This run uses the IHP SG13G2 PDK with a modified .lib file. The gates' delay, capacitance and power values were changed, so the results differ from those of the original IHP SG13G2. The other PDK files (.lef, .gds, wire RC) are unchanged.

**config.mk**
```make
export PLATFORM = ihp-sg13g2
export DESIGN_NAME = truth_table_sampler
export DESIGN_NICKNAME = d
export VERILOG_FILES = /design/src/rtl/evo_test_pkg.sv /design/src/rtl/sync_2ff.sv /design/src/rtl/truth_table_sampler.sv
export SDC_FILE = /design/constraint.sdc
export NUM_CORES = 1
export LEC_CHECK = 0
export BUFFER_PORTS_ARGS = -buffer_cell sg13g2_buf_4
export CAP_MARGIN = 20
export CORE_MARGIN = 25
export CORE_UTILIZATION = 53
export CTS_BUF_LIST = sg13g2_buf_8
export DETAILED_ROUTE_END_ITERATION = 12
export GPL_TIMING_DRIVEN = 0
export HOLD_SLACK_MARGIN = 0.05
export LIB_FILES = /design/modified/sg13g2_stdcell_typ_1p20V_25C.lib
export PLACE_DENSITY = 0.82
export SETUP_SLACK_MARGIN = 0.3
export SLEW_MARGIN = 25
export SYNTH_ARGS = -nofsm -noshare
export SYNTH_HDL_FRONTEND = slang
export SYNTH_SLANG_ARGS = --single-unit
```
**constraint.sdc**
```tcl
create_clock -name clk -period 1 [get_ports clk]
set_input_delay 0.05 -clock clk [delete_from_list [all_inputs] [get_ports clk]]
set_output_delay 0.05 -clock clk [all_outputs]
set_load 0.01 [all_outputs]
```
**src/rtl/evo_test_pkg.sv**
```systemverilog
// Shared types and defaults for the evolved-circuit test harness blocks.
// Sibling harness stages import this so they agree on sweep timing.
package evo_test_pkg;

  typedef enum logic [1:0] {
    IDLE   = 2'd0,
    SETTLE = 2'd1,
    SAMPLE = 2'd2,
    DONE   = 2'd3
  } state_e;

  localparam int DEFAULT_IN_WIDTH      = 4;
  localparam int DEFAULT_SETTLE_CYCLES = 16;
  localparam int DEFAULT_SAMPLES       = 8;

  function automatic int num_vectors(input int in_width);
    return 1 << in_width;
  endfunction

endpackage

```
**src/rtl/sync_2ff.sv**
```systemverilog
// Two-flop synchronizer for a single asynchronous bit, cleared by a
// synchronous active-high reset.
module sync_2ff (
  input  logic clk,
  input  logic reset,
  input  logic d,
  output logic q
);

  logic meta_q, meta_d;
  logic sync_q, sync_d;

  always_comb begin
    meta_d = d;
    sync_d = meta_q;
  end

  // NOTE: sequential state uses non-blocking assignments so every flop
  // samples the pre-edge value of its neighbour; blocking here would
  // collapse the two stages into one.
  always_ff @(posedge clk) begin
    if (reset) begin
      meta_q <= 1'b0;
      sync_q <= 1'b0;
    end else begin
      meta_q <= meta_d;
      sync_q <= sync_d;
    end
  end

  assign q = sync_q;

endmodule

```
**src/rtl/truth_table_sampler.sv**
```systemverilog
// Sweeps every input vector into a combinational CUT, lets it settle, then
// samples its output repeatedly to build a truth table and instability mask.
module truth_table_sampler
  import evo_test_pkg::*;
#(
  parameter  int IN_WIDTH      = DEFAULT_IN_WIDTH,
  parameter  int SETTLE_CYCLES = DEFAULT_SETTLE_CYCLES,
  parameter  int SAMPLES       = DEFAULT_SAMPLES,
  localparam int NUM_VECTORS   = num_vectors(IN_WIDTH)
) (
  input  logic                   clk,
  input  logic                   reset,
  input  logic                   start,
  output logic [IN_WIDTH-1:0]    cut_in,
  input  logic                   cut_out,
  output logic                   busy,
  output logic                   done,
  output logic                   result_valid,
  output logic [NUM_VECTORS-1:0] truth_table,
  output logic [NUM_VECTORS-1:0] unstable_mask
);

  localparam int CNT_MAX = (SETTLE_CYCLES > SAMPLES) ? SETTLE_CYCLES : SAMPLES;
  localparam int CNT_W   = $clog2(CNT_MAX);

  localparam logic [CNT_W-1:0]  SETTLE_LAST = CNT_W'(SETTLE_CYCLES - 1);
  localparam logic [CNT_W-1:0]  SAMPLE_LAST = CNT_W'(SAMPLES - 1);
  localparam logic [IN_WIDTH:0] VEC_LAST    = (IN_WIDTH + 1)'(NUM_VECTORS - 1);

  state_e                 state_q, state_d;
  logic [CNT_W-1:0]       cnt_q, cnt_d;
  logic [IN_WIDTH:0]      vec_q, vec_d;
  logic [IN_WIDTH-1:0]    cut_in_q, cut_in_d;
  logic                   sample_ref_q, sample_ref_d;
  logic [NUM_VECTORS-1:0] truth_table_q, truth_table_d;
  logic [NUM_VECTORS-1:0] unstable_mask_q, unstable_mask_d;
  logic                   result_valid_q, result_valid_d;

  logic                   sync_out;
  logic [IN_WIDTH-1:0]    vec_idx;
  logic [IN_WIDTH:0]      vec_next;

  sync_2ff u_sync_out (
    .clk   (clk),
    .reset (reset),
    .d     (cut_out),
    .q     (sync_out)
  );

  assign vec_idx  = vec_q[IN_WIDTH-1:0];
  assign vec_next = vec_q + 1'b1;

  // NOTE: every signal written below gets its hold value first, so no path
  // through the case leaves one unassigned and no latch is inferred.
  always_comb begin
    state_d         = state_q;
    cnt_d           = cnt_q;
    vec_d           = vec_q;
    cut_in_d        = cut_in_q;
    sample_ref_d    = sample_ref_q;
    truth_table_d   = truth_table_q;
    unstable_mask_d = unstable_mask_q;
    result_valid_d  = result_valid_q;

    unique case (state_q)
      IDLE: begin
        cut_in_d = '0;
        if (start) begin
          truth_table_d   = '0;
          unstable_mask_d = '0;
          result_valid_d  = 1'b0;
          vec_d           = '0;
          cnt_d           = '0;
          state_d         = SETTLE;
        end
      end

      SETTLE: begin
        if (cnt_q == SETTLE_LAST) begin
          cnt_d   = '0;
          state_d = SAMPLE;
        end else begin
          cnt_d = cnt_q + 1'b1;
        end
      end

      SAMPLE: begin
        // The first sample is the reference; later ones only flag divergence.
        if (cnt_q == '0) begin
          truth_table_d[vec_idx] = sync_out;
          sample_ref_d           = sync_out;
        end else if (sync_out != sample_ref_q) begin
          unstable_mask_d[vec_idx] = 1'b1;
        end

        if (cnt_q == SAMPLE_LAST) begin
          cnt_d = '0;
          if (vec_q == VEC_LAST) begin
            result_valid_d = 1'b1;
            state_d        = DONE;
          end else begin
            vec_d    = vec_next;
            cut_in_d = vec_next[IN_WIDTH-1:0];
            state_d  = SETTLE;
          end
        end else begin
          cnt_d = cnt_q + 1'b1;
        end
      end

      DONE: begin
        cut_in_d = '0;
        state_d  = IDLE;
      end

      default: state_d = IDLE;
    endcase
  end

  // NOTE: the result registers are reset along with the control state so an
  // aborted sweep never leaves partial tables visible on the outputs.
  always_ff @(posedge clk) begin
    if (reset) begin
      state_q         <= IDLE;
      cnt_q           <= '0;
      vec_q           <= '0;
      cut_in_q        <= '0;
      sample_ref_q    <= 1'b0;
      truth_table_q   <= '0;
      unstable_mask_q <= '0;
      result_valid_q  <= 1'b0;
    end else begin
      state_q         <= state_d;
      cnt_q           <= cnt_d;
      vec_q           <= vec_d;
      cut_in_q        <= cut_in_d;
      sample_ref_q    <= sample_ref_d;
      truth_table_q   <= truth_table_d;
      unstable_mask_q <= unstable_mask_d;
      result_valid_q  <= result_valid_d;
    end
  end

  assign cut_in        = cut_in_q;
  assign busy          = (state_q == SETTLE) || (state_q == SAMPLE);
  assign done          = (state_q == DONE);
  assign result_valid  = result_valid_q;
  assign truth_table   = truth_table_q;
  assign unstable_mask = unstable_mask_q;

endmodule

```
**ihp-sg13g2_excerpts/config.mk**
```make
# Excerpt of ihp-sg13g2/config.mk
# A value set with ?= is a default, which the design's own settings replace.
export DONT_USE_CELLS += \
sg13g2_lgcp_1 \
sg13g2_sighold \
sg13g2_slgcp_1 \
sg13g2_dfrbp_2
export MIN_ROUTING_LAYER    ?= Metal2
export MAX_ROUTING_LAYER    ?= Metal5
```
**ihp-sg13g2_excerpts/tech.lef**
```lef
# Excerpt of ihp-sg13g2/lef/sg13g2_tech.lef
LAYER Metal2
  TYPE ROUTING ;
  DIRECTION VERTICAL ;
  PITCH 0.48 ;
  WIDTH 0.20 ;
END Metal2
LAYER Metal3
  TYPE ROUTING ;
  DIRECTION HORIZONTAL ;
  PITCH 0.42 ;
  WIDTH 0.20 ;
END Metal3
LAYER Metal4
  TYPE ROUTING ;
  DIRECTION VERTICAL ;
  PITCH 0.48 ;
  WIDTH 0.20 ;
END Metal4
LAYER Metal5
  TYPE ROUTING ;
  DIRECTION HORIZONTAL ;
  PITCH 0.42 ;
  WIDTH 0.20 ;
END Metal5
# Excerpt of ihp-sg13g2/lef/sg13g2_stdcell.lef
SITE CoreSite
  CLASS CORE ;
  SIZE 0.48 BY 3.78 ;
END CoreSite
```
**ihp-sg13g2_excerpts/setRC.tcl**
```tcl
# Excerpt of ihp-sg13g2/setRC.tcl
# kohm/um and pF/um, for estimates until the routed wires are extracted.
set_layer_rc -layer Metal2 -resistance 2.53519E-03 -capacitance 1.69121E-04
set_layer_rc -layer Metal3 -resistance 1.54329E-03 -capacitance 1.82832E-04
set_layer_rc -layer Metal4 -resistance 6.31424E-04 -capacitance 1.66454E-04
set_layer_rc -layer Metal5 -resistance 6.84051E-04 -capacitance 8.57431E-05
set_wire_rc -signal -resistance 2.07259E-03 -capacitance 1.73072E-04
set_wire_rc -clock -resistance 2.48603E-03 -capacitance 1.44812E-04
```
**ihp-sg13g2_excerpts/modified/cells.lib**
```liberty
/* Modified .lib (not the original IHP SG13G2 values) */
/* An excerpt, not the whole library; the values are the modified ones that the flow read. It holds,
   for a selection of cell families, the type with the most instances after synthesis (run 1). It
   also covers part of the worst setup path after layout (run 1). Delay tables are given for some
   arcs of that path, cut to the rows and columns near its slews and loads. Where several tables fit
   an arc's edges, the slowest sets its delay; tables that set no delay on this path are left out.
   The other tables are samples, cut to their first index points. Other cells, attributes and tables
   are omitted. */
/* /design/modified/sg13g2_stdcell_typ_1p20V_25C.lib (modified) */
library (sg13g2_stdcell_typ_1p20V_25C) {
  delay_model : table_lookup;
  capacitive_load_unit (1,pf);
  leakage_power_unit : "1pW";
  time_unit : "1ns";
  voltage_unit : "1V";
  nom_voltage : 1.2;
  power_lut_template (POWER_7x7ds1) {
    variable_1 : input_transition_time;
    variable_2 : total_output_net_capacitance;
  }
  lu_table_template (TIMING_DELAY_7x7ds1) {
    variable_1 : input_net_transition;
    variable_2 : total_output_net_capacitance;
  }
  power_lut_template (passive_POWER_7x1ds1) {
    variable_1 : input_transition_time;
  }
  cell (sg13g2_a221oi_1) {
    area : 14.5152;
    cell_leakage_power : 197.32;
    pin (Y) {
      direction : "output";
      function : "!((A1*A2)+(B1*B2)+C1)";
      max_capacitance : 0.3;
      timing () {
        related_pin : "A1";
        timing_sense : negative_unate;
        timing_type : combinational;
        when : "(A2 * B1 * !B2 * !C1)";
        cell_rise (TIMING_DELAY_7x7ds1) {
          index_1 ("0.0186, 0.0966, 0.174");
          index_2 ("0.001, 0.0234");
          values ( \
            "0.0694135, 0.199778", \
            "0.0878391, 0.21957", \
            "0.100627, 0.234489" \
          );
        }
      }
    }
    pin (A1) {
      direction : "input";
      capacitance : 0.00281822;
    }
    pin (A2) {
      direction : "input";
      capacitance : 0.00285235;
    }
    pin (B1) {
      direction : "input";
      capacitance : 0.0027783;
    }
    pin (B2) {
      direction : "input";
      capacitance : 0.00286956;
    }
    pin (C1) {
      direction : "input";
      capacitance : 0.0027131;
    }
  }
  cell (sg13g2_and2_1) {
    area : 9.072;
    cell_leakage_power : 144.491;
    pin (X) {
      direction : "output";
      function : "(A*B)";
      max_capacitance : 0.3;
      timing () {
        related_pin : "A";
        timing_sense : positive_unate;
        timing_type : combinational;
        cell_rise (TIMING_DELAY_7x7ds1) {
          index_1 ("0.0186, 0.0966, 0.174");
          index_2 ("0.001, 0.0234, 0.039");
          values ( \
            "0.0424304, 0.0864525, 0.114422", \
            "0.0630318, 0.107677, 0.135598", \
            "0.076551, 0.121725, 0.149791" \
          );
        }
      }
    }
    pin (A) {
      direction : "input";
      capacitance : 0.00274596;
    }
    pin (B) {
      direction : "input";
      capacitance : 0.00273901;
    }
  }
  cell (sg13g2_buf_1) {
    area : 7.2576;
    cell_leakage_power : 124.658;
    pin (X) {
      direction : "output";
      function : "A";
      max_capacitance : 0.3;
    }
    pin (A) {
      direction : "input";
      capacitance : 0.0026708;
    }
  }
  cell (sg13g2_buf_8) {
    area : 23.5872;
    pin (X) {
      direction : "output";
      function : "A";
      max_capacitance : 2.4;
      timing () {
        related_pin : "A";
        timing_sense : positive_unate;
        timing_type : combinational;
        cell_fall (TIMING_DELAY_7x7ds1) {
          index_1 ("0.0186, 0.0966");
          index_2 ("0.001, 0.1872, 0.312");
          values ( \
            "0.0712361, 0.1453, 0.185661", \
            "0.113224, 0.188655, 0.229084" \
          );
        }
      }
    }
    pin (A) {
      direction : "input";
      capacitance : 0.0101076;
    }
  }
  cell (sg13g2_dfrbpq_1) {
    area : 48.9888;
    cell_leakage_power : 500.306;
    pin (Q) {
      direction : "output";
      function : "IQ";
      max_capacitance : 0.3;
    }
    pin (CLK) {
      direction : "input";
      capacitance : 0.00362828;
      internal_power () {
        rise_power (passive_POWER_7x1ds1) {
          index_1 ("0.0186, 0.0966, 0.174");
          values ( \
            "0.0113782, 0.0109803, 0.0110075" \
          );
        }
      }
    }
    pin (D) {
      direction : "input";
      capacitance : 0.0018597;
    }
    pin (RESET_B) {
      direction : "input";
      capacitance : 0.00666352;
    }
    ff (IQ,IQN) {
      clear : "RESET_B'";
      clocked_on : "CLK";
      next_state : "D";
    }
  }
  cell (sg13g2_dfrbpq_2) {
    area : 50.8032;
    pin (Q) {
      direction : "output";
      function : "IQ";
      max_capacitance : 0.6;
      timing () {
        related_pin : "CLK";
        timing_sense : non_unate;
        timing_type : rising_edge;
        cell_fall (TIMING_DELAY_7x7ds1) {
          index_1 ("0.0186, 0.0966");
          index_2 ("0.001, 0.0468");
          values ( \
            "0.181808, 0.249794", \
            "0.222767, 0.290675" \
          );
        }
      }
    }
    pin (CLK) {
      direction : "input";
      capacitance : 0.00364057;
    }
    pin (D) {
      direction : "input";
      capacitance : 0.0018645;
    }
    pin (RESET_B) {
      direction : "input";
      capacitance : 0.00672124;
    }
    ff (IQ,IQN) {
      clear : "RESET_B'";
      clocked_on : "CLK";
      next_state : "D";
    }
  }
  cell (sg13g2_inv_1) {
    area : 5.4432;
    cell_leakage_power : 41.5821;
    pin (Y) {
      direction : "output";
      function : "!(A)";
      max_capacitance : 0.3;
      timing () {
        related_pin : "A";
        timing_sense : negative_unate;
        timing_type : combinational;
        cell_rise (TIMING_DELAY_7x7ds1) {
          index_1 ("0.0186, 0.0966, 0.174");
          index_2 ("0.001, 0.0234");
          values ( \
            "0.0191252, 0.0789541", \
            "0.0370451, 0.118462", \
            "0.0459971, 0.149758" \
          );
        }
      }
    }
    pin (A) {
      direction : "input";
      capacitance : 0.00389973;
    }
  }
  cell (sg13g2_mux2_1) {
    area : 18.144;
    cell_leakage_power : 152.73;
    pin (X) {
      direction : "output";
      function : "(!S*A0)+(S*A1)";
      max_capacitance : 0.3;
      timing () {
        related_pin : "A0";
        timing_sense : positive_unate;
        timing_type : combinational;
        cell_rise (TIMING_DELAY_7x7ds1) {
          index_1 ("0.0186, 0.0966");
          index_2 ("0.001, 0.0234, 0.039");
          values ( \
            "0.0645429, 0.122237, 0.158501", \
            "0.0935559, 0.151521, 0.187865" \
          );
        }
      }
    }
    pin (A0) {
      direction : "input";
      capacitance : 0.00383716;
    }
    pin (A1) {
      direction : "input";
      capacitance : 0.00398076;
    }
    pin (S) {
      direction : "input";
      capacitance : 0.00696943;
    }
  }
  cell (sg13g2_nand2_1) {
    area : 7.2576;
    cell_leakage_power : 81.2456;
    pin (Y) {
      direction : "output";
      function : "!(A*B)";
      max_capacitance : 0.3;
      internal_power () {
        related_pin : "B";
        rise_power (POWER_7x7ds1) {
          index_1 ("0.0186, 0.0966");
          index_2 ("0.001, 0.0234");
          values ( \
            "0.00168797, 0.00181564", \
            "0.00155596, 0.00169785" \
          );
        }
      }
    }
    pin (A) {
      direction : "input";
      capacitance : 0.00372285;
    }
    pin (B) {
      direction : "input";
      capacitance : 0.00384177;
    }
  }
  cell (sg13g2_nand2_2) {
    area : 10.8864;
    pin (Y) {
      direction : "output";
      function : "!(A*B)";
      max_capacitance : 0.6;
      timing () {
        related_pin : "B";
        timing_sense : negative_unate;
        timing_type : combinational;
        cell_fall (TIMING_DELAY_7x7ds1) {
          index_1 ("0.0186, 0.0966");
          index_2 ("0.001, 0.0468");
          values ( \
            "0.0271672, 0.10788", \
            "0.046458, 0.137824" \
          );
        }
      }
    }
    pin (A) {
      direction : "input";
      capacitance : 0.00721319;
    }
    pin (B) {
      direction : "input";
      capacitance : 0.00736994;
    }
  }
  cell (sg13g2_nor2b_1) {
    area : 9.072;
    cell_leakage_power : 125.048;
    pin (Y) {
      direction : "output";
      function : "!(A+!B_N)";
      max_capacitance : 0.3;
    }
    pin (A) {
      direction : "input";
      capacitance : 0.00298195;
    }
    pin (B_N) {
      direction : "input";
      capacitance : 0.00231125;
    }
  }
  cell (sg13g2_nor4_2) {
    area : 21.7728;
    pin (Y) {
      direction : "output";
      function : "!(A+B+C+D)";
      max_capacitance : 0.6;
      timing () {
        related_pin : "A";
        timing_sense : negative_unate;
        timing_type : combinational;
        cell_rise (TIMING_DELAY_7x7ds1) {
          index_1 ("0.0186, 0.0966");
          index_2 ("0.001, 0.0468");
          values ( \
            "0.122324, 0.424725", \
            "0.150326, 0.453332" \
          );
        }
      }
    }
    pin (A) {
      direction : "input";
      capacitance : 0.00587406;
    }
    pin (B) {
      direction : "input";
      capacitance : 0.0058315;
    }
    pin (C) {
      direction : "input";
      capacitance : 0.0057855;
    }
    pin (D) {
      direction : "input";
      capacitance : 0.00564465;
    }
  }
  cell (sg13g2_o21ai_1) {
    area : 9.072;
    cell_leakage_power : 140.57;
    pin (Y) {
      direction : "output";
      function : "!((A1+A2)*B1)";
      max_capacitance : 0.3;
      timing () {
        related_pin : "A2";
        timing_sense : negative_unate;
        timing_type : combinational;
        cell_fall (TIMING_DELAY_7x7ds1) {
          index_1 ("0.0186, 0.0966, 0.174");
          index_2 ("0.001, 0.0234");
          values ( \
            "0.0330308, 0.112285", \
            "0.0525551, 0.141742", \
            "0.0632279, 0.166028" \
          );
        }
      }
      internal_power () {
        related_pin : "B1";
        rise_power (POWER_7x7ds1) {
          index_1 ("0.0186, 0.0966");
          index_2 ("0.001, 0.0234, 0.039");
          values ( \
            "0.00138091, 0.00179967, 0.00179346", \
            "0.00125586, 0.00160722, 0.00163899" \
          );
        }
      }
    }
    pin (A1) {
      direction : "input";
      capacitance : 0.0047876;
    }
    pin (A2) {
      direction : "input";
      capacitance : 0.00474365;
    }
    pin (B1) {
      direction : "input";
      capacitance : 0.00455767;
    }
  }
  cell (sg13g2_or2_1) {
    area : 9.072;
    cell_leakage_power : 74.6817;
    pin (X) {
      direction : "output";
      function : "(A+B)";
      max_capacitance : 0.3;
      timing () {
        related_pin : "A";
        timing_sense : positive_unate;
        timing_type : combinational;
        cell_rise (TIMING_DELAY_7x7ds1) {
          index_1 ("0.0186, 0.0966");
          index_2 ("0.001, 0.0234, 0.039");
          values ( \
            "0.0529847, 0.115001, 0.155828", \
            "0.0879186, 0.150426, 0.191303" \
          );
        }
      }
    }
    pin (A) {
      direction : "input";
      capacitance : 0.00286375;
    }
    pin (B) {
      direction : "input";
      capacitance : 0.00266466;
    }
  }
  cell (sg13g2_tiehi) {
    area : 7.2576;
    cell_leakage_power : 37.1623;
    pin (L_HI) {
      direction : "output";
      function : "1";
    }
  }
  cell (sg13g2_xnor2_1) {
    area : 14.5152;
    cell_leakage_power : 148.023;
    pin (Y) {
      direction : "output";
      function : "!(A^B)";
      max_capacitance : 0.3;
      timing () {
        related_pin : "A";
        timing_sense : non_unate;
        timing_type : combinational;
        cell_rise (TIMING_DELAY_7x7ds1) {
          index_1 ("0.0186, 0.0966, 0.174");
          index_2 ("0.001, 0.0234");
          values ( \
            "0.0614676, 0.210649", \
            "0.0925897, 0.246999", \
            "0.111923, 0.278395" \
          );
        }
      }
    }
    pin (A) {
      direction : "input";
      capacitance : 0.00708346;
    }
    pin (B) {
      direction : "input";
      capacitance : 0.00641127;
    }
  }
}
```
# results with the modified .lib
* Yosys cells after proc, flatten, opt, wreduce, memory -nomap -nowiden
Index checks and enable logic that the tools add are counted.
Word-level totals: bits in registers 51, bits of input ports 4, output and inout port bits 39, word-level logic and storage cells 75
Operators by class: $add $sub $neg 2, order comparisons 2, equality and inequality tests 15, muxes and demuxes 29, bitwise logic cells 1, reductions and logical operators 16
Operators with widths (count):
- 2-to-1 mux 16 bit | 4
- case mux 16 bit (2 select lines) | 2
- 2-to-1 mux 4 bit | 5
- bitwise mux 16 bit | 1
- != test 2 bit, second input constant | 8
- bitwise OR 16 bit | 1
- 2-to-1 mux 5 bit | 3
- case mux 4 bit (3 select lines) | 1
- AND reduction 4 bit | 3
- case mux 5 bit (2 select lines) | 1
- AND reduction 3 bit | 3
- 2-to-1 mux 2 bit | 4
- case mux 2 bit (4 select lines) | 1
- case mux 4 bit (2 select lines) | 1
- adder 5 x 1 -> 5 bit, second input constant | 1
- equality test 5 x 4 -> 1 bit, second input constant | 1
- < comparator 4 x 5 -> 1 bit, second input constant | 1
- adder 4 x 1 -> 4 bit, second input constant | 1
- demux 1 bit (select 4 bit) | 1
- equality test 2 bit, second input constant | 2
- equality test 4 x 3 -> 1 bit, second input constant | 1
- equality test 4 bit, second input constant | 1
- >= comparator 4 x 1 -> 1 bit, second input constant | 1
- zero test 4 bit | 1
- other kinds (11) | 16

* Logic depth before layout (Yosys ltp)
Gate-level depths: netlist (run 1).
depth in word-level cells 8, mapped depth 6, gate-level depth less buffers 5

* Modules after synthesis
Synthesis (run 1) repeated with hierarchy kept, for this count alone.
Unflattened totals: cell total of the unflattened synthesis 332, area, all modules 5048.9 um2
By module, submodules not included:
- truth_table_sampler | instances 1, cells an instance 327, area each 4925.5 um2
- sync_2ff | instances 1, cells an instance 5, area each 123.4 um2

* Worst setup path after synthesis (run 1)
No wires, ideal clock.
kind flip-flop to flip-flop, from register cnt_q[1], to register truth_table_q[9] (netlist: truth_table[9]), setup time 0.137 ns, arrival time 0.966 ns, data required time 0.863 ns, slack -0.103 ns, cell stages (with the launch flop) 7, path buffers 2, path through dfrbpq_1 -> nor4_2 -> and4_1 -> buf_8 -> buf_16 -> nand3_1 -> o21ai_1
Between the ends: word-level cells in the longest chain between the ends 3
RTL lines:
- start: declaration | line truth_table_sampler.sv:31 | logic [CNT_W-1:0] cnt_q, cnt_d;
- start signal: assignment | line truth_table_sampler.sv:134 | cnt_q <= cnt_d;
- zero test 4 bit | line truth_table_sampler.sv:89 | if (cnt_q == '0) begin
- != test 2 bit (no line)
- AND reduction 3 bit (no line)
- end signal: assignment | line truth_table_sampler.sv:138 | truth_table_q <= truth_table_d;
- end: declaration | line truth_table_sampler.sv:35 | logic [NUM_VECTORS-1:0] truth_table_q, truth_table_d;
No other way between the ends. A chain may end at the register's enable or synchronous reset.

* Worst setup path after layout (run 1)
from register cnt_q[0], to register truth_table_q[5] (netlist: truth_table[5])
The elaborated chain is that of the path after synthesis.

* Use of the excerpt's cells after synthesis (run 1)
Instances and area:
- nand2_1 | count 58, area 420.9 um2
- dfrbpq_1 | count 51, area 2498.4 um2
- o21ai_1 | count 37, area 335.7 um2
- a221oi_1 | count 21, area 304.8 um2
- and2_1 | count 9, area 81.6 um2
- nor2b_1 | count 9, area 81.6 um2
- buf_1 | count 8, area 58.1 um2
- inv_1 | count 7, area 38.1 um2
- or2_1 | count 6, area 54.4 um2
- buf_8 | count 5, area 117.9 um2
- nand2_2 | count 4, area 43.5 um2
- nor4_2 | count 2, area 43.5 um2
- mux2_1 | count 2, area 36.3 um2
- xnor2_1 | count 2, area 29.0 um2
- tiehi | count 1, area 7.3 um2
- types not in the excerpt (20) | count 86, area 937.9 um2
- all cells | count 308, area 5089.3 um2

* Worst setup path after layout (run 1), arc by arc
With extracted wires. A load is pins plus wire; the timer also models wire resistance, so a delay can differ from the table's value at that load.
Launch: kind flip-flop to flip-flop, launch clock arrival 0.2092 ns
Arc by arc:
- dfrbpq_2 | timing arc CLK->Q, transitions rise->fall, input wire delay 0.0000 ns, input transition 0.0373 ns, fanout 3, load 0.0188 pF, arc delay 0.2179 ns
- nor4_2 | timing arc A->Y, transitions fall->rise, input wire delay 0.0004 ns, input transition 0.0453 ns, fanout 2, load 0.0123 pF, arc delay 0.2063 ns
- buf_1 | timing arc A->X, transitions rise->rise, input wire delay 0.0002 ns, input transition 0.1762 ns, fanout 2, load 0.0080 pF, arc delay 0.1414 ns
- buf_2 | timing arc A->X, transitions rise->rise, input wire delay 0.0000 ns, input transition 0.0520 ns, fanout 2, load 0.0153 pF, arc delay 0.1063 ns
- nand2_2 | timing arc B->Y, transitions rise->fall, input wire delay 0.0001 ns, input transition 0.0479 ns, fanout 2, load 0.0111 pF, arc delay 0.0531 ns
- buf_1 | timing arc A->X, transitions fall->fall, input wire delay 0.0001 ns, input transition 0.0430 ns, fanout 1, load 0.0145 pF, arc delay 0.1089 ns
- buf_8 | timing arc A->X, transitions fall->fall, input wire delay 0.0002 ns, input transition 0.0605 ns, fanout 6, load 0.0284 pF, arc delay 0.1047 ns
- a221oi_1 | timing arc A1->Y, transitions fall->rise, input wire delay 0.0005 ns, input transition 0.0304 ns, fanout 1, load 0.0099 pF, arc delay 0.1238 ns
- o21ai_1 | timing arc A2->Y, transitions rise->fall, input wire delay 0.0002 ns, input transition 0.1214 ns, fanout 1, load 0.0049 pF, arc delay 0.0721 ns
At the end point: arrival time 1.3455 ns, data required time 1.0939 ns, slack -0.2516 ns

# results with the modified .lib
==> results by group, run 1 <==
Clock tree
  – Clock Path Buffers: 2
  – CTS tree: built
  – H-tree depth reported by CTS: 3
  – Clock slew at reported path FFs: 0.04 ns
  – Root Driver: buf_8
  – Worst-Skew Late Latency: 0.22 ns
  – TritonCTS Buffers: 9
  – Sink Count: 51

Floorplan
  – Die X: 148 microns
  – IO Count: 43
  – Die area: 21900 sq um
  – Starting density of the core: 55.3%
  – Die H: 148 microns
  – Core area: 9210 sq um
  – Tap cells: 0
  – Row cnt: 25

STA
  – Slew margin rel.: 88.7%
  – Least-Margin Pin Slew: 0.282 ns
  – Pins over their fanout limit: 0
  – Slew Limit Fails: 0
  – Setup-failing EPs final: 51
  – Setup ws final: -0.252 ns
  – Max Clk Rate: 799 MHz
  – Clock Skews: 0.0101 ns
  – Hold Vio Cnt, Final: 0
  – Part of the cycle the worst path needs: 125%
  – Final Critical Period: 1.25 ns
  – RSZ-0062 raised after global routing: yes

Logic synthesis
  – Top cell type's share of synthesized area: 49.1%
  – Leading area contributor after synthesis: dfrbpq_1
  – Sequential area share after synthesis: 49.1%
  – YS warnings: 1
  – Main synth FF type: dfrbpq_1
  – Most frequent cell after synthesis: nand2_1
  – Post-synthesis cell type count: 35
  – Synth top area cells: dfrbpq_1 49%, nand2_1 8.3%, o21ai_1 6.6%
  – Mapped Cells: 308
  – Avg Cell Area, Syn: 16.5 sq um
  – Most frequent cells after synthesis: 58 x nand2_1, 51 x dfrbpq_1, 37 x o21ai_1
  – Flops & latches, synth: 51
  – Post-Syn Area: 5090 sq um

GRT
  – Total GRT Usage: 7.88%
  – Vias in the first global route: 2854
  – Initial antenna violation count: 0
  – Gr ovfl total: 0
  – First-pass GRT wire length: 19500 microns
  – Largest net degree at the start of global routing: 9

Placement
  – Port-buffer cells: 41
  – Dpl hpwl: 8320 microns
  – Post-DP Area: 6340 sq um
  – RePlAce Congestion: 0.508
  – Dpl cells: 423

Routing
  – Initial DRC count: 266
  – Vias: 3093
  – Antenna-violating nets left: 0
  – Initial DRT Pass Iterations: 4
  – DRC viols: 0
  – Routed wire length: 13500 microns
  – WL per Instance: 28.0 microns
  – Via density: 6.40

Layout
  – Nets: 482
  – Synthesis-to-layout area growth: 50.6%
  – Finished Layout Cells: 483
  – Layout cell share with drive strength beyond 1: 31.9%
  – Final Util: 83.2%
  – # diodes: 0
  – Final instance area: 7660 sq um
  – Fillers: 317

Critical path
  – CP arrival: 1.35 ns
  – Worst-path fanout max: 6
  – Critical Path Source Type: flip-flop
  – Critical Path RT: 1.09 ns
  – Worst Setup SP: cnt_q[0]$_SDFFE_PP0P_
  – Reg2Reg Capture Point: truth_table[5]$_SDFFE_PP0P_
  – Reg-to-Reg Start: cnt_q[0]$_SDFFE_PP0P_
  – Crit end category: flip-flop
  – WS Path Type: flip-flop to flip-flop
  – FF-to-FF setup slack: -0.25 ns
  – R2R depth: 8

Worst hold path
  – Hold EP: cnt_q[2]$_SDFFE_PP0P_
  – Hold Startpoint: start
  – Min-delay worst type: input port to flip-flop
  – Hold Path Depth: 4

Pwr
  – VDD IR max: 5600 uV
  – Pwr Density: 641 nW/um^2
  – Overall Power: 0.00491 W
  – LEAKAGE: 166 nW

Run status
  – Run status: finished, violations left
  – Failing checks: setup timing

Flow run
  – MaxCap Viol Count: 0
## layout by cell type, fill, tap and decap left out, drive strengths merged
master | netlist | routed
buf | 24 | 141
nand2 | 62 | 62
tiehi | 1 | 51
dfrbpq | 51 | 51
o21ai | 37 | 37
a221oi | 21 | 21
nand2b | 18 | 18
inv | 7 | 14
nand3 | 12 | 12
nor2b | 10 | 10
and2 | 9 | 9
a21oi | 9 | 9
a21o | 8 | 8
nor2 | 7 | 7
or2 | 6 | 6
nor4 | 5 | 5
nor3 | 4 | 4
a22oi | 3 | 3
or4 | 3 | 3
xnor2 | 2 | 2
nand4 | 2 | 2
xor2 | 2 | 2
or3 | 2 | 2
mux2 | 2 | 2
and4 | 1 | 1
dlygate4sd3 | 0 | 1
## state kept, by name, summed over array words and instances (netlist names)
register / flops
unstable_mask: 16
cnt_q: 4
u_sync_out.q: 1
u_sync_out.meta_q: 1
vec_q: 5
sample_ref_q: 1
state_q: 2
truth_table: 16
cut_in: 4
result_valid: 1
## through the flow
| step | hold WS (ns) | setup slack [ns] | TNS, ns |
|---|---|---|---|
| after CTS | 0.0655 | -0.156 | -4.07 |
| after global routing | 0.0908 | -0.312 | -11.15 |
| after detailed placement | 0.224 | -0.498 | -17.58 |
| after global placement | 0.225 | -0.216 | -5.73 |
| final | 0.0832 | -0.252 | -8.85 |
| after floorplan | 0.151 | -0.0602 | -0.856 |
## worst max-delay path, cell delays in order, from the launching register on
cell      delay, ns
dfrbpq_2       0.22
nor4_2         0.21
buf_1          0.14
buf_2          0.11
nand2_2        0.05
buf_1          0.11
buf_8          0.10
a221oi_1       0.12
o21ai_1        0.07
## routing by layer
metal / track usage, % / part of all wire (%) / vias up / wire (microns)
Metal1: - / - / 1421 / -
Metal4: 0.716 / 9.6 / 2 / 1300
Metal3: 11.1 / 40 / 230 / 5350
Metal5: 0 / 0.015 / - / 2
Metal2: 20.9 / 51 / 1440 / 6870
## repair_timing
item,CTS,global route
hold buffers,1,0
pin swaps,33,32
endpoints found under the setup margin,52,51
endpoints found under the hold margin,1,0
resized for setup,84,26
setup buffers,33,10
gates cloned,0,0
## power breakdown
group,total (W),internal [W],switching [W]
sequential,0.00288,0.00286,0.0000145
combinational,0.000659,0.000348,0.000311
clock,0.00137,0.000756,0.000617
## logic make-up after synthesis
family | count (synthesis) | share of synthesized area (%)
AND/OR/NAND/NOR | 141 | 24.6
AO/OA/AOI/OAI | 78 | 16.8
multiplexers | 2 | 0.713
flip-flops | 51 | 49.1
XOR/XNOR | 4 | 1.14
other | 1 | 0.143
buffers and inverters | 31 | 7.52
## how the worst max path moves through the flow
stage | end
floorplan | truth_table[9]$_SDFFE_PP0P_
global placement | truth_table[10]$_SDFFE_PP0P_
detailed placement | vec_q[4]$_SDFFE_PP0P_
CTS | truth_table[13]$_SDFFE_PP0P_
global route | truth_table[13]$_SDFFE_PP0P_
finish | truth_table[5]$_SDFFE_PP0P_
## final cells by class
type,count,area (sq um),area share [%]
clock inverters,7,38.1,0.497
clock buffers,9,212,2.77
tie cells,51,370,4.83
flip-flops and latches,51,2510,32.8
repair buffers,109,1710,22.3
multi-input cells,225,2340,30.5
inverters,7,43.5,0.568
plain buffers,24,437,5.71
Power figures use the tool's default switching activity.
==> inputs of run 2 (changes only) <==
BUFFER_PORTS_ARGS = unset   (was -buffer_cell sg13g2_buf_4)
CORE_UTILIZATION = 58   (was 53)
DONT_BUFFER_PORTS = 1   (was unset)
PLACE_DENSITY = 0.83   (was 0.82)
# results with the modified .lib
==> run 2 against run 1 <==
Against the previous run:
- the flow still finishes with violations (setup timing)
- non-clock buffer count down 38
- register-to-register slack better by 0.05 ns
- via count down 5.9%
- final area down 7.4%
- global-route usage down 0.16 points
- die area down 5.7%
- worst hold slack worse by 0.0067 ns
- wire length down 0.87%
- critical endpoint is now unstable_mask[9]$_SDFFE_PP0P_
- largest cell class unchanged
- largest power group unchanged
==> results by group, run 2 (same netlist as run 1, synthesis figures left out) <==
Run status
  – Run status: finished, violations left
  – Failing checks: setup timing

Placement
  – Dpl hpwl: 7900 microns (-5.0%)
  – Pre-CTS setup slack: -0.474 ns (+0.0247 ns)
  – Port-buffer cells: 0 (-100%)
  – Dpl cells: 382 (-9.7%)
  – RePlAce Congestion: 0.469 (-7.6%)

Layout
  – Nets: 444 (-7.9%)
  – Multi-input logic area: 2340 sq um (-0.16%)
  – Most frequent cells in the layout: 52 x nand2_1, 51 x tiehi, 41 x dfrbpq_1, 37 x o21ai_1, 33 x buf_1
  – Finished Layout Cells: 445 (-7.9%)
  – Synthesis-to-layout area growth: 39.4%
  – Fillers: 271 (-15%)
  – Most common cell after layout, fill and taps aside: nand2_1
  – # diodes: 0 (unchanged)
  – Layout cell share with drive strength beyond 1: 26.5% (-5.4 points)
  – Register area: 2520 sq um (+0.14%)

Routing
  – Via density: 6.54 (+2.1%)
  – Highest metal used: Metal5
  – Routed wire length: 13400 microns (-0.87%)
  – Metal4 WL post-DR: 1420 microns (+9.7%)
  – DRT Metal2 WL: 6780 microns (-1.3%)
  – WL per Instance: 30.1 microns (+7.6%)
  – Vias: 2909 (-5.9%)
  – DRC viols: 0 (unchanged)
  – Initial DRT Pass Iterations: 4 (unchanged)
  – Antenna-violating nets left: 0 (unchanged)
  – DR WL Metal3: 5190 microns (-2.9%)
  – Initial DRC count: 339 (+27%)

GRT
  – Vias in the first global route: 2617 (-8.3%)
  – Gr ovfl total: 0 (unchanged)
  – Largest net degree at the start of global routing: 9 (unchanged)
  – Initial antenna violation count: 0 (unchanged)
  – Total GRT Usage: 7.73% (-0.16 points)
  – First-pass GRT wire length: 17400 microns (-11%)

STA
  – Slew Limit Fails: 0 (unchanged)
  – Clock Skews: 0.00573 ns (-0.00433 ns)
  – Hold Vio Cnt, Final: 0 (unchanged)
  – Setup TNS: -6.67 ns (+2.18 ns)
  – Final Critical Period: 1.20 ns (-0.0514 ns)
  – Max Clk Rate: 833 MHz (+4.3%)
  – Least-Margin Pin Slew: 0.271 ns (-0.0118 ns)
  – RSZ-0062 raised after global routing: yes
  – Pins over their fanout limit: 0 (unchanged)
  – Setup-failing EPs final: 50 (-2.0%)
  – Slew margin rel.: 89.2% (+0.47 points)
  – Part of the cycle the worst path needs: 120% (-5.1 points)
  – Setup ws final: -0.200 ns (+0.0514 ns)

Floorplan
  – Die H: 144 microns (-2.9%)
  – Tap cells: 0 (unchanged)
  – Core area: 8450 sq um (-8.3%)
  – Die X: 144 microns (-2.9%)
  – Starting density of the core: 60.2% (+5.0 points)
  – IO Count: 43 (unchanged)
  – Row cnt: 24 (-4.0%)
  – Die area: 20600 sq um (-5.7%)

Critical path
  – CP peak stage delay: 0.22 ns (about the same)
  – Slowest CP cell: dfrbpq_2
  – Crit end category: flip-flop
  – Worst-path fanout max: 5 (-1)
  – WS Path Type: flip-flop to flip-flop
  – Crit path cell chain: buf_8, buf_16, nand2b_2, buf_8, nor4_2, buf_2, nand2_2, o21ai_1
  – Critical Path Sink: unstable_mask[9]$_SDFFE_PP0P_
  – FF-to-FF setup slack: -0.20 ns (+0.05 ns)
  – Critical Path RT: 1.07 ns (-0.02 ns)
  – R2R depth: 8 (unchanged)
  – Worst Setup SP: state_q[1]$_SDFFE_PP0P_
  – Reg-to-Reg Start: state_q[1]$_SDFFE_PP0P_
  – Cell mode on critical path: buf_8
  – CP arrival: 1.27 ns (-0.08 ns)
  – Critical Path Source Type: flip-flop
  – Reg2Reg Capture Point: unstable_mask[9]$_SDFFE_PP0P_

Pwr
  – Comb power frac: 12.8% (-0.6 points)
  – Pwr Density: 686 nW/um^2 (+7.1%)
  – Sw power: 0.000933 W (-1.0%)
  – VDD IR max: 7310 uV (+31%)
  – LEAKAGE: 145 nW (-13%)
  – Clk pwr share: 28.1% (about the same)
  – Seq pwr share: 59.1% (+0.5 points)
  – Net switching fraction of the power: 19.2% (-0.020 points)
  – Internal power: 0.00393 W (-0.87%)
  – Overall Power: 0.00487 W (-0.89%)

Clock tree
  – Root Driver: buf_8
  – TritonCTS Buffers: 9 (unchanged)
  – H-tree depth reported by CTS: 3 (unchanged)
  – CTS tree: built
  – Sink Count: 51 (unchanged)
  – Clock Path Buffers: 2 (unchanged)
  – Worst-Skew Late Latency: 0.22 ns (about the same)
  – Clock slew at reported path FFs: 0.04 ns (about the same)

Flow run
  – MaxCap Viol Count: 0 (unchanged)

Worst hold path
  – Hold Path Depth: 4 (unchanged)
  – Min-delay worst type: input port to flip-flop
## run 2: cell types whose count changed in the layout (fill, tap and decap cells not counted), sizes merged
cell and change:
buf -38
## run 2: area by class of cell
cell class / instances / share of cell area (%)
Inverter: 7 / 0.691
Tie cell: 51 / 5.22
Clock buffer: 9 / 2.99
Buffer: 24 / 6.91
Timing Repair Buffer: 71 / 15.2
Multi-Input combinational cell: 225 / 32.9
Sequential cell: 51 / 35.5
Clock inverter: 7 / 0.537
## run 2: critical path: cells and delay by family, from the launching register on
| kind | cells | cell delay (ns) |
|---|---|---|
| flip-flops | 1 | 0.22 |
| AND/OR/NAND/NOR | 3 | 0.27 |
| buffers and inverters | 4 | 0.45 |
| AO/OA/AOI/OAI | 1 | 0.11 |
## run 2: power by group through the flow
stage / Combinational (W) / Clock (W) / Sequential [W]
2_1_floorplan: 0.000277 / 0 / 0.00291
3_3_place_gp: 0.000328 / 0 / 0.00291
3_5_place_dp: 0.000356 / 0 / 0.00291
4_1_cts: 0.000502 / 0.00138 / 0.00287
5_1_grt: 0.000652 / 0.00147 / 0.00287
6_report: 0.000620 / 0.00137 / 0.00288
## run 2: worst min path at each step
stage,from,endpoint,slack [ns]
floorplan,cut_out,u_sync_out.meta_q$_SDFF_PP0_,0.15
global placement,cut_out,u_sync_out.meta_q$_SDFF_PP0_,0.15
detailed placement,cut_out,u_sync_out.meta_q$_SDFF_PP0_,0.15
CTS,start,cnt_q[2]$_SDFFE_PP0P_,0.07
global route,start,cnt_q[2]$_SDFFE_PP0P_,0.06
finish,start,cnt_q[2]$_SDFFE_PP0P_,0.08
## run 2: what timing repair did
item,4_1_cts,5_1_grt
endpoints found under the hold margin,1,0
hold buffers,1,0
resized for setup,69,45
setup endpoints to repair,52,51
pin swaps,20,27
cloned,0,0
setup buffers,29,17
## run 2: per-stage QoR
stage	utilization, %	hold WS [ns]	instance area (sq um)
final	84.0	0.0765	7090
after global routing	84.0	0.0622	7090
after CTS	78.7	0.0690	6650
after detailed placement	68.0	0.153	5740
after global placement	65.9	0.153	5570
after floorplan	-	0.151	5570
## run 2: metal layers
metal / up-vias / GRT usage [%]
Metal5: - / 0
Metal4: 2 / 0.343
Metal3: 200 / 10.6
Metal2: 1369 / 21.3
Metal1: 1338 / -
==> inputs of run 3 (changes only) <==
SETUP_SLACK_MARGIN = 0.2   (was 0.3)
# results with the modified .lib
==> run 3 against run 2 <==
Against the previous run:
- highest routed layer unchanged
- final cell count is 0.22% lower
- critical path type unchanged
- clock skew is 0.0018 ns higher
- combinational power is 4.7% lower
- first-iteration DRC count is 2.7% lower
- the flow still finishes with violations (setup timing)
- critical endpoint is now vec_q[3]$_SDFFE_PP0P_
- count of clock-buffer cells in the layout stayed put
- setup slack worse by 0.034 ns
- flip-flop and latch count stayed put
- critical path depth is 1 higher
==> results by group, run 3 (same netlist as run 1, synthesis figures left out) <==
STA
  – Slew margin rel.: 89.3% (+0.13 points)
  – Max Clk Rate: 810 MHz (-2.7%)
  – RSZ-0062 raised after global routing: yes
  – Hold Vio Cnt, Final: 0 (unchanged)
  – Slew Limit Fails: 0 (unchanged)
  – Least-Margin Pin Slew: 0.267 ns (-0.00336 ns)
  – Setup TNS: -8.56 ns (-1.89 ns)
  – Pins over their fanout limit: 0 (unchanged)
  – Part of the cycle the worst path needs: 123% (+3.4 points)
  – Clock Skews: 0.00753 ns (+0.00180 ns)
  – Final Critical Period: 1.23 ns (+0.0339 ns)
  – Setup-failing EPs final: 50 (unchanged)
  – Setup ws final: -0.234 ns (-0.0339 ns)

Floorplan
  – Die H: 144 microns (unchanged)
  – Starting density of the core: 60.2% (unchanged)
  – Die area: 20600 sq um (unchanged)
  – Row cnt: 24 (unchanged)
  – Core area: 8450 sq um (unchanged)
  – IO Count: 43 (unchanged)
  – Die X: 144 microns (unchanged)
  – Tap cells: 0 (unchanged)

Pwr
  – Clk pwr share: 28.4% (+0.3 points)
  – Internal power: 0.00391 W (-0.50%)
  – Sw power: 0.000932 W (-0.12%)
  – Net switching fraction of the power: 19.2% (+0.060 points)
  – Seq pwr share: 59.4% (+0.3 points)
  – VDD IR max: 5010 uV (-31%)
  – LEAKAGE: 145 nW (about the same)
  – Pwr Density: 708 nW/um^2 (+3.1%)
  – Comb power frac: 12.2% (-0.6 points)

Layout
  – Final Util: 81.1% (-2.9 points)
  – Fillers: 290 (+7.0%)
  – Register area: 2510 sq um (-0.22%)
  – Nets: 443 (-0.23%)
  – Layout cell share with drive strength beyond 1: 22.5% (-4.0 points)
  – Most frequent cells in the layout: 54 x nand2_1, 51 x tiehi, 44 x dfrbpq_1, 42 x buf_1, 37 x o21ai_1
  – Synthesis-to-layout area growth: 34.5%
  – # diodes: 0 (unchanged)
  – Finished Layout Cells: 444 (-0.22%)
  – Multi-input logic area: 2320 sq um (-0.93%)
  – Most common cell after layout, fill and taps aside: nand2_1

Routing
  – Initial DRT Pass Iterations: 5 (+1)
  – Initial DRC count: 330 (-2.7%)
  – WL per Instance: 29.7 microns (-1.5%)
  – Routed wire length: 13200 microns (-1.7%)
  – Via density: 6.52 (-0.22%)
  – Vias: 2896 (-0.45%)
  – DRC viols: 0 (unchanged)
  – Antenna-violating nets left: 0 (unchanged)

Clock tree
  – H-tree depth reported by CTS: 3 (unchanged)
  – Worst-Skew Late Latency: 0.22 ns (about the same)
  – Sink Count: 51 (unchanged)
  – TritonCTS Buffers: 9 (unchanged)
  – Clock Path Buffers: 2 (unchanged)
  – Clock slew at reported path FFs: 0.04 ns (about the same)
  – Root Driver: buf_8
  – CTS tree: built

GRT
  – Total GRT Usage: 8.15% (+0.43 points)
  – Largest net degree at the start of global routing: 9 (unchanged)
  – First-pass GRT wire length: 18300 microns (+4.9%)
  – Initial antenna violation count: 0 (unchanged)
  – Gr ovfl total: 0 (unchanged)
  – Vias in the first global route: 2645 (+1.1%)

Critical path
  – WS Path Type: flip-flop to flip-flop
  – Critical Path RT: 1.09 ns (+0.02 ns)
  – Crit end category: flip-flop
  – Crit-path leading delay family: buffers and inverters
  – Buf+Inv Stages, Crit Path: 6 (+2)
  – Cell mode on critical path: buf_8
  – CP peak stage delay: 0.22 ns (about the same)
  – Slowest CP cell: dfrbpq_2
  – Critical Path Source Type: flip-flop
  – Crit path cell chain: buf_8, buf_16, nand2b_2, buf_8, buf_1, buf_8, buf_1, nor3_2, mux2_1
  – Worst-path fanout max: 8 (+3)
  – CP arrival: 1.33 ns (+0.06 ns)

Flow run
  – MaxCap Viol Count: 0 (unchanged)

Placement
  – RePlAce Congestion: 0.473 (+0.77%)
  – Port-buffer cells: 0 (unchanged)
  – Dpl hpwl: 7910 microns (+0.17%)
  – Dpl cells: 382 (unchanged)

Run status
  – Run status: finished, violations left
  – Failing checks: setup timing

Worst hold path
  – Min-delay worst type: input port to flip-flop
==> run 3: power by group through the flow <==
stage               combinational, W  clock (W)  sequential, W
floorplan                   0.000276          0        0.00291
global placement            0.000326          0        0.00291
detailed placement          0.000355          0        0.00291
CTS                         0.000512    0.00138        0.00288
global route                0.000624    0.00146        0.00288
finish                      0.000591    0.00138        0.00288
==> run 3: cell type report <==
cell class | count | share of cell area (%)
clock buffers | 9 | 3.10
clock inverters | 7 | 0.556
tie cells | 51 | 5.41
inverters | 7 | 0.662
multi-input cells | 225 | 33.8
plain buffers | 24 | 6.68
repair buffers | 70 | 13.1
flip-flops and latches | 51 | 36.7
==> run 3: worst reg2reg max path, stage delays in order (launching register included) <==
cell	delay, ns
dfrbpq_2	0.22
buf_8	0.09
buf_16	0.08
nand2b_2	0.05
buf_8	0.09
buf_1	0.11
buf_8	0.12
buf_1	0.08
nor3_2	0.13
mux2_1	0.12
==> run 3: final timing paths <==
kind / startpoint / to / slack, ns / cells after the start
hold reg to reg: u_sync_out.meta_q$_SDFF_PP0_ / u_sync_out.q$_SDFF_PP0_ / 0.29 / 1
hold / removal: start / cnt_q[2]$_SDFFE_PP0P_ / 0.08 / 4
setup reg to reg: state_q[1]$_SDFFE_PP0P_ / vec_q[3]$_SDFFE_PP0P_ / -0.23 / 9
setup / recovery: state_q[1]$_SDFFE_PP0P_ / vec_q[3]$_SDFFE_PP0P_ / -0.23 / 9
==> run 3: metrics by stage <==
step | power [W] | hold slack (ns) | cell area (sq um) | worst slack [ns]
floorplan | 0.00318 | 0.151 | 5550 | -0.0602
CTS | 0.00477 | 0.0616 | 6630 | -0.112
global route | 0.00496 | 0.0673 | 6850 | -0.330
finish | 0.00484 | 0.0754 | 6850 | -0.234
detailed placement | 0.00327 | 0.153 | 5720 | -0.459
global placement | 0.00324 | 0.153 | 5550 | -0.214
==> run 3: layer usage <==
| layer | vias to the layer above | part of all wire [%] | track usage [%] | wire length (microns) |
|---|---|---|---|---|
| Metal2 | 1308 | 49 | 21.9 | 6440 |
| Metal1 | 1338 | - | - | - |
| Metal4 | 4 | 13 | 0.572 | 1650 |
| Metal3 | 246 | 39 | 11.5 | 5070 |
| Metal5 | - | 0.061 | 0 | 8 |
==> run 3: timing repair <==
| action | CTS | global route |
|---|---|---|
| gates resized for setup | 72 | 16 |
| endpoints found under the setup margin | 51 | 52 |
| gates cloned | 0 | 0 |
| hold endpoints to repair | 1 | 0 |
| setup buffers | 31 | 14 |
| pin swaps | 31 | 13 |
| hold buffers | 1 | 0 |
